### config.mk
export PLATFORM = asap7
export DESIGN_NAME = fifo_uart_tx_flat
export DESIGN_NICKNAME = d
export VERILOG_FILES = /design/src/rtl/fifo_uart_tx_if.sv /design/src/rtl/fifo_uart_tx.sv /design/src/flat_wrapper.sv
export SDC_FILE = /design/constraint.sdc
export NUM_CORES = 1
export LEC_CHECK = 0
export BUFFER_PORTS_ARGS = -buffer_cell BUFx3_ASAP7_75t_R
export CORE_MARGIN = 3
export CORE_UTILIZATION = 55
export CORNER = BC
export CTS_CLUSTER_DIAMETER = 5
export CTS_CLUSTER_SIZE = 25
export DETAILED_ROUTE_END_ITERATION = 16
export PLACE_DENSITY = 0.81
export REMOVE_ABC_BUFFERS = 1
export SETUP_SLACK_MARGIN = 50.0
export SLEW_MARGIN = 10
export SYNTH_ARGS = -nofsm -noshare
export SYNTH_HDL_FRONTEND = slang
export SYNTH_SLANG_ARGS = --single-unit
### constraint.sdc
# times in ps, capacitances in fF
create_clock -name CLK -period 440 [get_ports CLK]
set_input_delay 44 -clock CLK [delete_from_list [all_inputs] [get_ports CLK]]
set_output_delay 44 -clock CLK [all_outputs]
set_load 3 [all_outputs]
### src/rtl/fifo_uart_tx_if.sv
// Bundle between the FIFO read port, the 8N1 serialiser and the UART pin.
// master: serialiser side; slave: FIFO/pin side.
interface fifo_uart_tx_if #(
  parameter int DATA_W = 8
);
  logic              tx_en;
  logic              empty;
  logic [DATA_W-1:0] fifo_data;
  logic              rd_en;
  logic              txd;
  logic              busy;
  logic              frame_done;

  modport master (
    input  tx_en, empty, fifo_data,
    output rd_en, txd, busy, frame_done
  );

  modport slave (
    output tx_en, empty, fifo_data,
    input  rd_en, txd, busy, frame_done
  );
endinterface

### src/rtl/fifo_uart_tx.sv
// Pops words from the byte FIFO and sends each as an async frame on txd.
// Optional even-parity bit after the data bits: define UART_TX_PARITY_EN.
//
// state  | meaning
// IDLE   | line idle high, waiting for tx_en & !empty
// POP    | rd_en strobe to the FIFO
// LOAD   | capture fifo_data into the shift register
// START  | start bit (low)
// DATA   | data bits, LSB first
// PARITY | even parity of the data bits (UART_TX_PARITY_EN only)
// STOP   | stop bit (high); frame_done on its last cycle
module fifo_uart_tx #(
  parameter int DATA_W   = 8,
  parameter int BAUD_DIV = 16,
  parameter int DIV_W    = 8
) (
  input  logic           CLK,
  input  logic           RST,
  fifo_uart_tx_if.master bus
);

  localparam int BIT_W = $clog2(DATA_W + 1);
  localparam logic [DIV_W-1:0] BAUD_LAST = DIV_W'(BAUD_DIV - 1);
  localparam logic [BIT_W-1:0] BIT_LAST  = BIT_W'(DATA_W - 1);

  typedef enum logic [2:0] {
    IDLE   = 3'd0,
    POP    = 3'd1,
    LOAD   = 3'd2,
    START  = 3'd3,
    DATA   = 3'd4,
`ifdef UART_TX_PARITY_EN
    PARITY = 3'd6,
`endif
    STOP   = 3'd5
  } state_t;

  state_t            state, state_d;
  logic [DATA_W-1:0] shift_reg, shift_d;
  logic [BIT_W-1:0]  bit_cnt, bit_d;
  logic [DIV_W-1:0]  baud_cnt, baud_d;
  logic              txd_q, txd_d;
  logic              rd_en_q, rd_en_d;
  logic              busy_q, busy_d;
  logic              done_q, done_d;
  logic              baud_wrap;
  logic              can_pop;
`ifdef UART_TX_PARITY_EN
  logic              par_q, par_d;
`endif

  assign baud_wrap = (baud_cnt == BAUD_LAST);
  assign can_pop   = bus.tx_en && !bus.empty;

  always_ff @(posedge CLK or negedge RST) begin
    if (!RST) begin
      state     <= IDLE;
      shift_reg <= '0;
      bit_cnt   <= '0;
      baud_cnt  <= '0;
      txd_q     <= 1'b1;
      rd_en_q   <= 1'b0;
      busy_q    <= 1'b0;
      done_q    <= 1'b0;
`ifdef UART_TX_PARITY_EN
      par_q     <= 1'b0;
`endif
    end else begin
      state     <= state_d;
      shift_reg <= shift_d;
      bit_cnt   <= bit_d;
      baud_cnt  <= baud_d;
      txd_q     <= txd_d;
      rd_en_q   <= rd_en_d;
      busy_q    <= busy_d;
      done_q    <= done_d;
`ifdef UART_TX_PARITY_EN
      par_q     <= par_d;
`endif
    end
  end

  // Outputs are registered from the next-state values so they line up with the state they describe.
  always_comb begin
    state_d = state;
    shift_d = shift_reg;
    bit_d   = bit_cnt;
    baud_d  = baud_cnt;
`ifdef UART_TX_PARITY_EN
    par_d   = par_q;
`endif
    case (state)
      IDLE: if (can_pop) state_d = POP;
      POP:  state_d = LOAD;
      LOAD: begin
        shift_d = bus.fifo_data;
        bit_d   = '0;
        baud_d  = '0;
`ifdef UART_TX_PARITY_EN
        par_d   = ^bus.fifo_data;
`endif
        state_d = START;
      end
      START: begin
        if (baud_wrap) begin
          baud_d  = '0;
          state_d = DATA;
        end else begin
          baud_d = baud_cnt + DIV_W'(1);
        end
      end
      DATA: begin
        if (baud_wrap) begin
          baud_d  = '0;
          shift_d = shift_reg >> 1;
          bit_d   = bit_cnt + BIT_W'(1);
          if (bit_cnt == BIT_LAST) begin
`ifdef UART_TX_PARITY_EN
            state_d = PARITY;
`else
            state_d = STOP;
`endif
          end
        end else begin
          baud_d = baud_cnt + DIV_W'(1);
        end
      end
`ifdef UART_TX_PARITY_EN
      PARITY: begin
        if (baud_wrap) begin
          baud_d  = '0;
          state_d = STOP;
        end else begin
          baud_d = baud_cnt + DIV_W'(1);
        end
      end
`endif
      STOP: begin
        if (baud_wrap) begin
          baud_d  = '0;
          state_d = can_pop ? POP : IDLE;
        end else begin
          baud_d = baud_cnt + DIV_W'(1);
        end
      end
      default: state_d = IDLE;
    endcase

    case (state_d)
      START:   txd_d = 1'b0;
      DATA:    txd_d = shift_d[0];
`ifdef UART_TX_PARITY_EN
      PARITY:  txd_d = par_d;
`endif
      default: txd_d = 1'b1;
    endcase
    rd_en_d = (state_d == POP);
    busy_d  = (state_d != IDLE);
    done_d  = (state_d == STOP) && (baud_d == BAUD_LAST);
  end

  assign bus.txd        = txd_q;
  assign bus.rd_en      = rd_en_q;
  assign bus.busy       = busy_q;
  assign bus.frame_done = done_q;

endmodule
### src/flat_wrapper.sv
// flat-port wrapper written by rule: the top's interface ports become plain ports
module fifo_uart_tx_flat 
#(
  parameter int DATA_W   = 8,
  parameter int BAUD_DIV = 16,
  parameter int DIV_W    = 8
)
  (CLK, RST, bus_tx_en, bus_empty, bus_fifo_data, bus_rd_en, bus_txd, bus_busy, bus_frame_done);
  fifo_uart_tx_if #(.DATA_W(DATA_W)) bus_i ();
  input  logic CLK;
  input  logic RST;
  input wire logic [$bits(bus_i.tx_en)-1:0] bus_tx_en;
  input wire logic [$bits(bus_i.empty)-1:0] bus_empty;
  input wire logic [$bits(bus_i.fifo_data)-1:0] bus_fifo_data;
  output wire logic [$bits(bus_i.rd_en)-1:0] bus_rd_en;
  output wire logic [$bits(bus_i.txd)-1:0] bus_txd;
  output wire logic [$bits(bus_i.busy)-1:0] bus_busy;
  output wire logic [$bits(bus_i.frame_done)-1:0] bus_frame_done;
  assign bus_i.tx_en = bus_tx_en;
  assign bus_i.empty = bus_empty;
  assign bus_i.fifo_data = bus_fifo_data;
  assign bus_rd_en = bus_i.rd_en;
  assign bus_txd = bus_i.txd;
  assign bus_busy = bus_i.busy;
  assign bus_frame_done = bus_i.frame_done;
  fifo_uart_tx #(.DATA_W(DATA_W), .BAUD_DIV(BAUD_DIV), .DIV_W(DIV_W)) u_core (.CLK(CLK), .RST(RST), .bus(bus_i));
endmodule
Yosys cells after proc, flatten, opt, wreduce, memory -nomap -nowiden --
Index checks and enable logic that the tools add are counted.
Word-level totals: register bits 27, output and inout bits 4
Cells by class: equality and inequality tests 13, reductions and logical operators 8, multiplexer cells 14, add/sub/neg operators 2
Operators by type and width (count):
- $pmux 8 s2 | 2
- $pmux 3 s6 | 1
- $eq 8x4->1 const B | 2
- $mux 8 | 2
- $mux 3 | 5
- $eq 3x3->1 const B | 4
- $eq 3x2->1 const B | 3
- $add 8x1->8 const B | 1
- $pmux 4 s2 | 1
- $eq 3x1->1 const B | 2
- $add 4x1->4 const B | 1
- $eq 4x3->1 const B | 1
- $mux 4 | 1
- $logic_not 3->1 | 1
- $reduce_bool 3->1 | 1
- $reduce_or 3->1 | 1
- $logic_and 1x1->1 | 2
- $ne 2x1->1 const B | 1
- $pmux 1 s2 | 1
- $reduce_and 2->1 | 1
- $reduce_bool 2->1 | 1
- $logic_not 1->1 | 1
- $mux 1 | 1

Depth between registers and ports, before layout --
Gate-level depths: netlist of run 1.
word-level depth 7, mapped depth 8, depth with buffers taken out 6

Worst setup path before layout of run 1 --
No wires, ideal clock.
path kind reg-to-reg, start register u_core.baud_cnt[5], end register u_core.done_q, in the netlist u_core.bus.frame_done, slack 224.6 ps, cell stages (with the launch flop) 7, arrival time 200.3 ps, setup time 15.1 ps, buffers on the path 0, required time 424.9 ps, cells stage by stage DFFASRHQNx1 -> AND4x2 -> AND3x1 -> AO21x2 -> OA21x2 -> OA22x2 -> AND5x1
On the way: cells in the longest elaborated chain, start to end 5, elaborated cells on any way between the ends 11, those cells by class 1 x add/sub; 3 x eq/ne; 6 x mux; 1 x reduce/logical
RTL lines:
- from (decl) | line fifo_uart_tx.sv:41 | logic [DIV_W-1:0] baud_cnt, baud_d;
- from (signal assigned) | line fifo_uart_tx.sv:72 | baud_cnt <= baud_d;
- $add 8x1->8 or $eq 8x4->1 (tied branches)
- $mux 8, or another cell as far along | line fifo_uart_tx.sv:105, fifo_uart_tx.sv:113, fifo_uart_tx.sv:139
- $pmux 8 s2 or $pmux 3 s6 (tied branches) | line fifo_uart_tx.sv:92 | case (state)
- $eq 8x4->1 or $eq 3x3->1 (tied branches) | line fifo_uart_tx.sv:159 | done_d = (state_d == STOP) && (baud_d == BAUD_LAST);
- $logic_and 1x1->1 (*) | line fifo_uart_tx.sv:159
- via u_core.done_d | line fifo_uart_tx.sv:45 | logic done_q, done_d;
- to (signal assigned) | line fifo_uart_tx.sv:76 | done_q <= done_d;
- to (decl) | line fifo_uart_tx.sv:45
The timed path passes the listed nets; every way through them passes the cells marked *. A chain may end at the register's enable or synchronous reset.

Worst setup path in the final report of run 1 --
start register u_core.baud_cnt[6], end register u_core.done_q, in the netlist u_core.bus.frame_done
The elaborated chain is that of the path after synthesis.

==> results of run 1 <==
final timing paths:
kind / from / to / cells after the start
worst max-delay path: u_core.baud_cnt[6] / u_core.bus.frame_done / 6
worst min-delay path: RST / u_core.bit_cnt[1] / 1
worst max register to register: u_core.baud_cnt[6] / u_core.bus.frame_done / 6
worst min register to register: u_core.bit_cnt[3] / u_core.bit_cnt[3] / 1
max in group asynchronous: RST / u_core.bus.txd / 1
min in group CLK: bus_fifo_data[7] / u_core.shift_reg[7] / 2
logic make-up after synthesis:
kind of cell              count (synthesis)
AOI/OAI and AO/OA                        50
and+or+nand+nor                          46
buffers and inverters                    35
DFF                                      27
xor gates and xnor gates                  1
other                                     1
power groups by stage:
stage / registers [µW] / logic (µW) / clock network (µW)
6_report: 131 / 127 / 52.5
5_1_grt: 133 / 133 / 56.1
4_1_cts: 131 / 126 / 53.5
3_5_place_dp: 134 / 126 / 0
3_3_place_gp: 133 / 124 / 0
2_1_floorplan: 131 / 110 / 0
metrics by stage:
stage                     total power [µW]  worst slack, ps
final                                310.5            208.9
after global routing                 322.0            204.1
after CTS                            311.1            211.0
after detailed placement             259.5            214.9
after global placement               256.9            218.1
after floorplan                      240.7            224.5
layout make-up:
type	instances	area, µm²
Inverter	30	1.312
Timing Repair Buffer	15	1.312
Multi-Input combinational cell	97	10.41
Tap cell	44	1.283
Sequential cell	27	10.24
Fill cell	205	11.66
Tie cell	27	1.181
Clock buffer	4	0.4520
critical path: stages, from the launching register on:
cell	delay [ps]
DFFASRHQNx1	59
AND4x2	34
AND3x1	36
AO21x2	22
OA21x2	17
OA22x2	17
AND5x1	30
layer usage:
layer / track usage / vias to the layer above / wire (µm)
M1: - / 609 / -
M2: 0.07593 / 862 / 154
M3: 0.06379 / 88 / 201
M4: 0.01046 / 9 / 38
M5: 0.01064 / 0 / 12
M6: 0 / 0 / 0
M7: 0 / - / 0
layout by cell type (no fill, tap or decap), drive strengths merged:
cell type | Yosys | final
INV | 30 | 30
DFFASRHQN | 27 | 27
TIEHI | 1 | 27
AO21 | 21 | 21
BUF | 5 | 19
NOR2 | 10 | 10
NAND2 | 8 | 8
AO32 | 8 | 8
OR3 | 6 | 6
AND3 | 5 | 5
OA21 | 5 | 5
AOI21 | 4 | 4
AND5 | 4 | 4
AND4 | 4 | 4
OR2 | 4 | 4
OAI21 | 3 | 3
AND2 | 2 | 2
AO22 | 2 | 2
AOI22 | 1 | 1
NAND3 | 1 | 1
OA211 | 1 | 1
AOI211 | 1 | 1
XNOR2 | 1 | 1
OR4 | 1 | 1
AO221 | 1 | 1
OA22 | 1 | 1
NOR3 | 1 | 1
OA33 | 1 | 1
OAI22 | 1 | 1
==> impl_metrics.env, run 1 <==
export IMPL_hold_viol_final=0
export IMPL_synth_cell_types=36
export IMPL_ctsLongestPathBuffers=2
export IMPL_period_share=0.5252
export IMPL_synth_common_cells="30 x INVx1, 27 x DFFASRHQNx1, 20 x AO21x1, 10 x NOR2x1"
export IMPL_status="finished clean"
export IMPL_async_reset_ff_frac=1.000
export IMPL_rsz0062_at_grt="no"
export IMPL_clockRootBuffer="BUFx2"
export IMPL_layoutNonFillerInstCount=244
export IMPL_grt_max_degree=28
export IMPL_worstSetupPathType="register to register"
export IMPL_seq_area_frac_synth=0.4520
export IMPL_yosys_area_top_type_share=0.4520
export IMPL_post_route_util=0.6918
export IMPL_placed_area_um2=25.73
export IMPL_syn_area_um2=22.64
export IMPL_dp_final_hpwl_um=314.5
export IMPL_combPwrFrac=0.408
export IMPL_clock_latency_ps=39
export IMPL_gp_congestion=0.5295
export IMPL_ctsHoldBuffers=0
export IMPL_required_ps=465
export IMPL_cts_tree="built"
export IMPL_synth_ff_latch_count=27
export IMPL_cell_internal_pwr_uw=192.7
export IMPL_wl_um=407
export IMPL_die_w_um=12.42
export IMPL_holdWs_ps=5.044
export IMPL_worst_pin_slew_ps=74.41
export IMPL_fin_setup_tns_ps=0
export IMPL_startpoint_type="register"
export IMPL_grt_usage=0.03315
export IMPL_htreeDepth=1
export IMPL_dr_first_iter_drc_count=58
export IMPL_fmax_mhz=4328
export IMPL_yosysTopAreaCell="DFFASRHQNx1"
export IMPL_p_clk_frac=0.169
export IMPL_final_area_um2=26.19
export IMPL_cap_violations=0
export IMPL_clk_pin_slew_ps=34
export IMPL_dieArea_um2=154.2
export IMPL_maxSlewHeadroom=0.7675
export IMPL_synth_xor_area_frac=0.007083
export IMPL_setup_viol=0
export IMPL_cts_made_buffers=3
export IMPL_syn_avg_cell_area_um2=0.1415
export IMPL_synth_flop_cell="DFFASRHQNx1"
export IMPL_clock_skew_ps=4.560
export IMPL_cts_resized=0
export IMPL_path_max_fanout=10
export IMPL_synth_area_leaders="DFFASRHQNx1 45%, AO21x1 7.7%, INVx1 5.8%, AO32x1 4.1%, NOR2x1 3.9%"
export IMPL_arrival_ps=256
export IMPL_p_sw_frac=0.3794
export IMPL_drc=0
export IMPL_port_buffers=15
export IMPL_synth_compound_area_frac=0.2382
export IMPL_p_leak_uw=0.01240
export IMPL_ant_nets=0
export IMPL_cts_setup_buffers=0
export IMPL_yosys_warnings=1
export IMPL_start_util=0.5982
export IMPL_grt_pass1_vias=1466
export IMPL_synth_most_common_cell="INVx1"
export IMPL_dr_total_vias=1568
export IMPL_drt_pass1_iterations=2
export IMPL_cts_sinks=27
export IMPL_core_area_um2=37.85
export IMPL_rows=22
export IMPL_grt_pass1_wl_um=679
export IMPL_grt_overflow_total=0
export IMPL_layout_nets=213
export IMPL_p_sw_uw=117.8
export IMPL_avgViaCountPerCell=6.426
export IMPL_synthCells=160
export IMPL_seqPwrFrac=0.423
export IMPL_synthAdderAreaFrac=0
export IMPL_slew_viol_final=0
export IMPL_ios=16
export IMPL_die_height_um=12.42
export IMPL_hp_class="input port to asynchronous set/reset pin"
export IMPL_area_growth_pct=15.65
export IMPL_reg2reg_slack_ps=209
export IMPL_p_per_area_mw_per_mm2=11860
export IMPL_yosys_area_share_simple=0.2144
export IMPL_ir_worst_vdd_v=0.004077
export IMPL_wl_per_cell_um=1.668
export IMPL_drive_gt1_frac=0.1950
export IMPL_synth_comb_area_leader="compound AO/OA/AOI/OAI gates"
export IMPL_dp_cells=240
export IMPL_endpoint_kind="register"
export IMPL_fin_crit_ps=231.1
export IMPL_num_antenna_cells=0
Note: power is estimated with default switching activity, not from simulation.
==> inputs of run 2 (changes only) <==
--- a/config.mk
+++ b/config.mk
@@ -7,12 +7,12 @@
 export LEC_CHECK = 0
 export BUFFER_PORTS_ARGS = -buffer_cell BUFx3_ASAP7_75t_R
 export CORE_MARGIN = 3
-export CORE_UTILIZATION = 55
+export CORE_UTILIZATION = 53
 export CORNER = BC
 export CTS_CLUSTER_DIAMETER = 5
 export CTS_CLUSTER_SIZE = 25
 export DETAILED_ROUTE_END_ITERATION = 16
-export PLACE_DENSITY = 0.81
+export PLACE_DENSITY = 0.82
 export REMOVE_ABC_BUFFERS = 1
 export SETUP_SLACK_MARGIN = 50.0
 export SLEW_MARGIN = 10
==> constraint.sdc (replaced) <==
# times in ps, capacitances in fF
create_clock -name CLK -period 190 [get_ports CLK]
set_input_delay 19 -clock CLK [delete_from_list [all_inputs] [get_ports CLK]]
set_output_delay 19 -clock CLK [all_outputs]
set_load 3 [all_outputs]
==> run 2 against run 1 <==
Effect of this change:
- clock skew down 1.3 ps
- routed wire length up 39%
- largest power group is now combinational logic
- final area rose by 27%
- utilization rose by 13 points
- sequential power increased by 120%
- the flow now finishes with violations (setup timing)
- maximum frequency grew 14%
- clock power increased by 70%
- worst setup slack worse by 220 ps
- register-to-register slack worse by 220 ps
- power grew to 2.8 times the previous value
- combinational power grew to 4.0 times the previous value
- hold slack worse by 3.1 ps
==> impl_metrics.env, run 2 (synthesis results as in run 1) <==
export IMPL_status="finished with violations"
export IMPL_violations="setup timing"
export IMPL_slew_viol_final=0
export IMPL_required_ps=214
export IMPL_cap_violations=0
export IMPL_worst_pin_slew_ps=86.71
export IMPL_drive_gt1_frac=0.4461
export IMPL_die_height_um=12.54
export IMPL_grt_pass1_vias=1860
export IMPL_wl_per_cell_um=1.794
export IMPL_clk_pin_slew_ps=31
export IMPL_arrival_ps=227
export IMPL_power_uw=882.6
export IMPL_grt_overflow_total=0
export IMPL_gp_congestion=0.5017
export IMPL_grt_pass1_wl_um=846
export IMPL_dp_final_hpwl_um=381.2
export IMPL_ant_nets=0
export IMPL_startpoint_type="register"
export IMPL_cts_sinks=27
export IMPL_dieArea_um2=157.2
export IMPL_clock_latency_ps=37
export IMPL_avgViaCountPerCell=6.317
export IMPL_holdWs_ps=1.966
export IMPL_p_clk_frac=0.101
export IMPL_p_sw_uw=325.5
export IMPL_area_growth_pct=46.68
export IMPL_hp_class="input port to register"
export IMPL_post_route_util=0.8254
export IMPL_layout_nets=282
export IMPL_core_area_um2=40.24
export IMPL_ctsLongestPathBuffers=2
export IMPL_rsz0062_at_grt="yes"
export IMPL_drt_pass1_iterations=2
export IMPL_port_buffers=15
export IMPL_die_w_um=12.54
export IMPL_fmax_mhz=4921
export IMPL_final_common_cell="BUFx3"
export IMPL_start_util=0.5627
export IMPL_p_sw_frac=0.3689
export IMPL_cts_tree="built"
export IMPL_final_cell_mix="61 x BUFx3, 27 x DFFASRHQNx1, 27 x TIEHIx1"
export IMPL_ios=16
export IMPL_fin_ws_ps=-13.20
export IMPL_htreeDepth=1
export IMPL_wl_um=565
export IMPL_maxSlewHeadroom=0.7290
export IMPL_rows=23
export IMPL_setup_viol=15
export IMPL_grt_max_degree=27
export IMPL_path_max_fanout=4
export IMPL_grt_usage=0.04100
export IMPL_dr_total_vias=1990
export IMPL_drc=0
export IMPL_dr_first_iter_drc_count=53
export IMPL_num_antenna_cells=0
export IMPL_endpoint_kind="register"
export IMPL_fin_crit_ps=203.2
export IMPL_cell_internal_pwr_uw=557.0
export IMPL_seqPwrFrac=0.320
export IMPL_combPwrFrac=0.579
export IMPL_cts_made_buffers=3
export IMPL_clockRootBuffer="BUFx2"
export IMPL_p_per_area_mw_per_mm2=26570
export IMPL_period_share=1.069
export IMPL_clock_skew_ps=3.243
export IMPL_p_leak_uw=0.02121
export IMPL_worstSetupPathType="register to register"
export IMPL_fin_setup_tns_ps=-76.89
export IMPL_hold_viol_final=0
export IMPL_ir_worst_vdd_v=0.01163
-- run 2: power by group through the flow --
stage	Clock (µW)	Combinational, µW	Sequential (µW)
2_1_floorplan	0	254	303
3_3_place_gp	0	387	288
3_5_place_dp	0	398	289
4_1_cts	91.2	459	282
5_1_grt	96.7	530	285
6_report	89.1	511	282
-- run 2: routing by layer --
layer,up-vias,global-route usage,wire length (µm)
M3,135,0.09579,324
M2,1092,0.07569,170
M1,747,-,-
M5,0,0.01686,27
M4,16,0.008025,43
M7,-,0,0
M6,0,0,0
-- run 2: area by class of cell --
cell class                      instances  area [µm²]
Fill cell                             160       7.028
Multi-Input combinational cell         97       10.83
Timing Repair Buffer                   84       7.888
Inverter                               30       1.443
Sequential cell                        27       10.24
Clock buffer                            4      0.2916
Tap cell                               46       1.341
Tie cell                               27       1.181
-- run 2: path summary, 6_finish.rpt --
path / endpoint / cells after the start / slack (ps) / startpoint
min reg2reg: u_core.bit_cnt[3] / 1 / 40 / u_core.bit_cnt[3]
min: u_core.shift_reg[3] / 3 / 2 / bus_fifo_data[3]
max reg2reg: u_core.bus.frame_done / 6 / -13 / u_core.baud_cnt[0]
min in group asynchronous: u_core.bus.txd / 5 / 13 / RST
max in group asynchronous: u_core.baud_cnt[2] / 6 / 119 / RST
max: u_core.bus.frame_done / 6 / -13 / u_core.baud_cnt[0]
-- run 2: per-stage QoR --
step / cell area, µm² / worst slack, ps / std cells
floorplan: 23.14 / -25.49 / 181
global placement: 28.82 / -4.643 / 276
detailed placement: 28.82 / -10.11 / 276
CTS: 31.54 / -8.434 / 300
global route: 33.21 / -18.91 / 315
finish: 33.21 / -13.20 / 315
-- run 2: timing repair --
action                                 4_1_cts  5_1_grt
endpoints found under the hold margin       29        5
setup buffers                               14       10
pin swaps                                   24       24
hold buffers                                 6        5
resized for setup                           22       11
setup endpoints to repair                   27       27
-- run 2: critical path, cell delays in order (launching register included) --
cell and delay, ps:
DFFASRHQNx1 54, OR4x1 38, OR3x1 26, INVx1 11, OA21x2 17, OA21x2 16
AND5x1 26
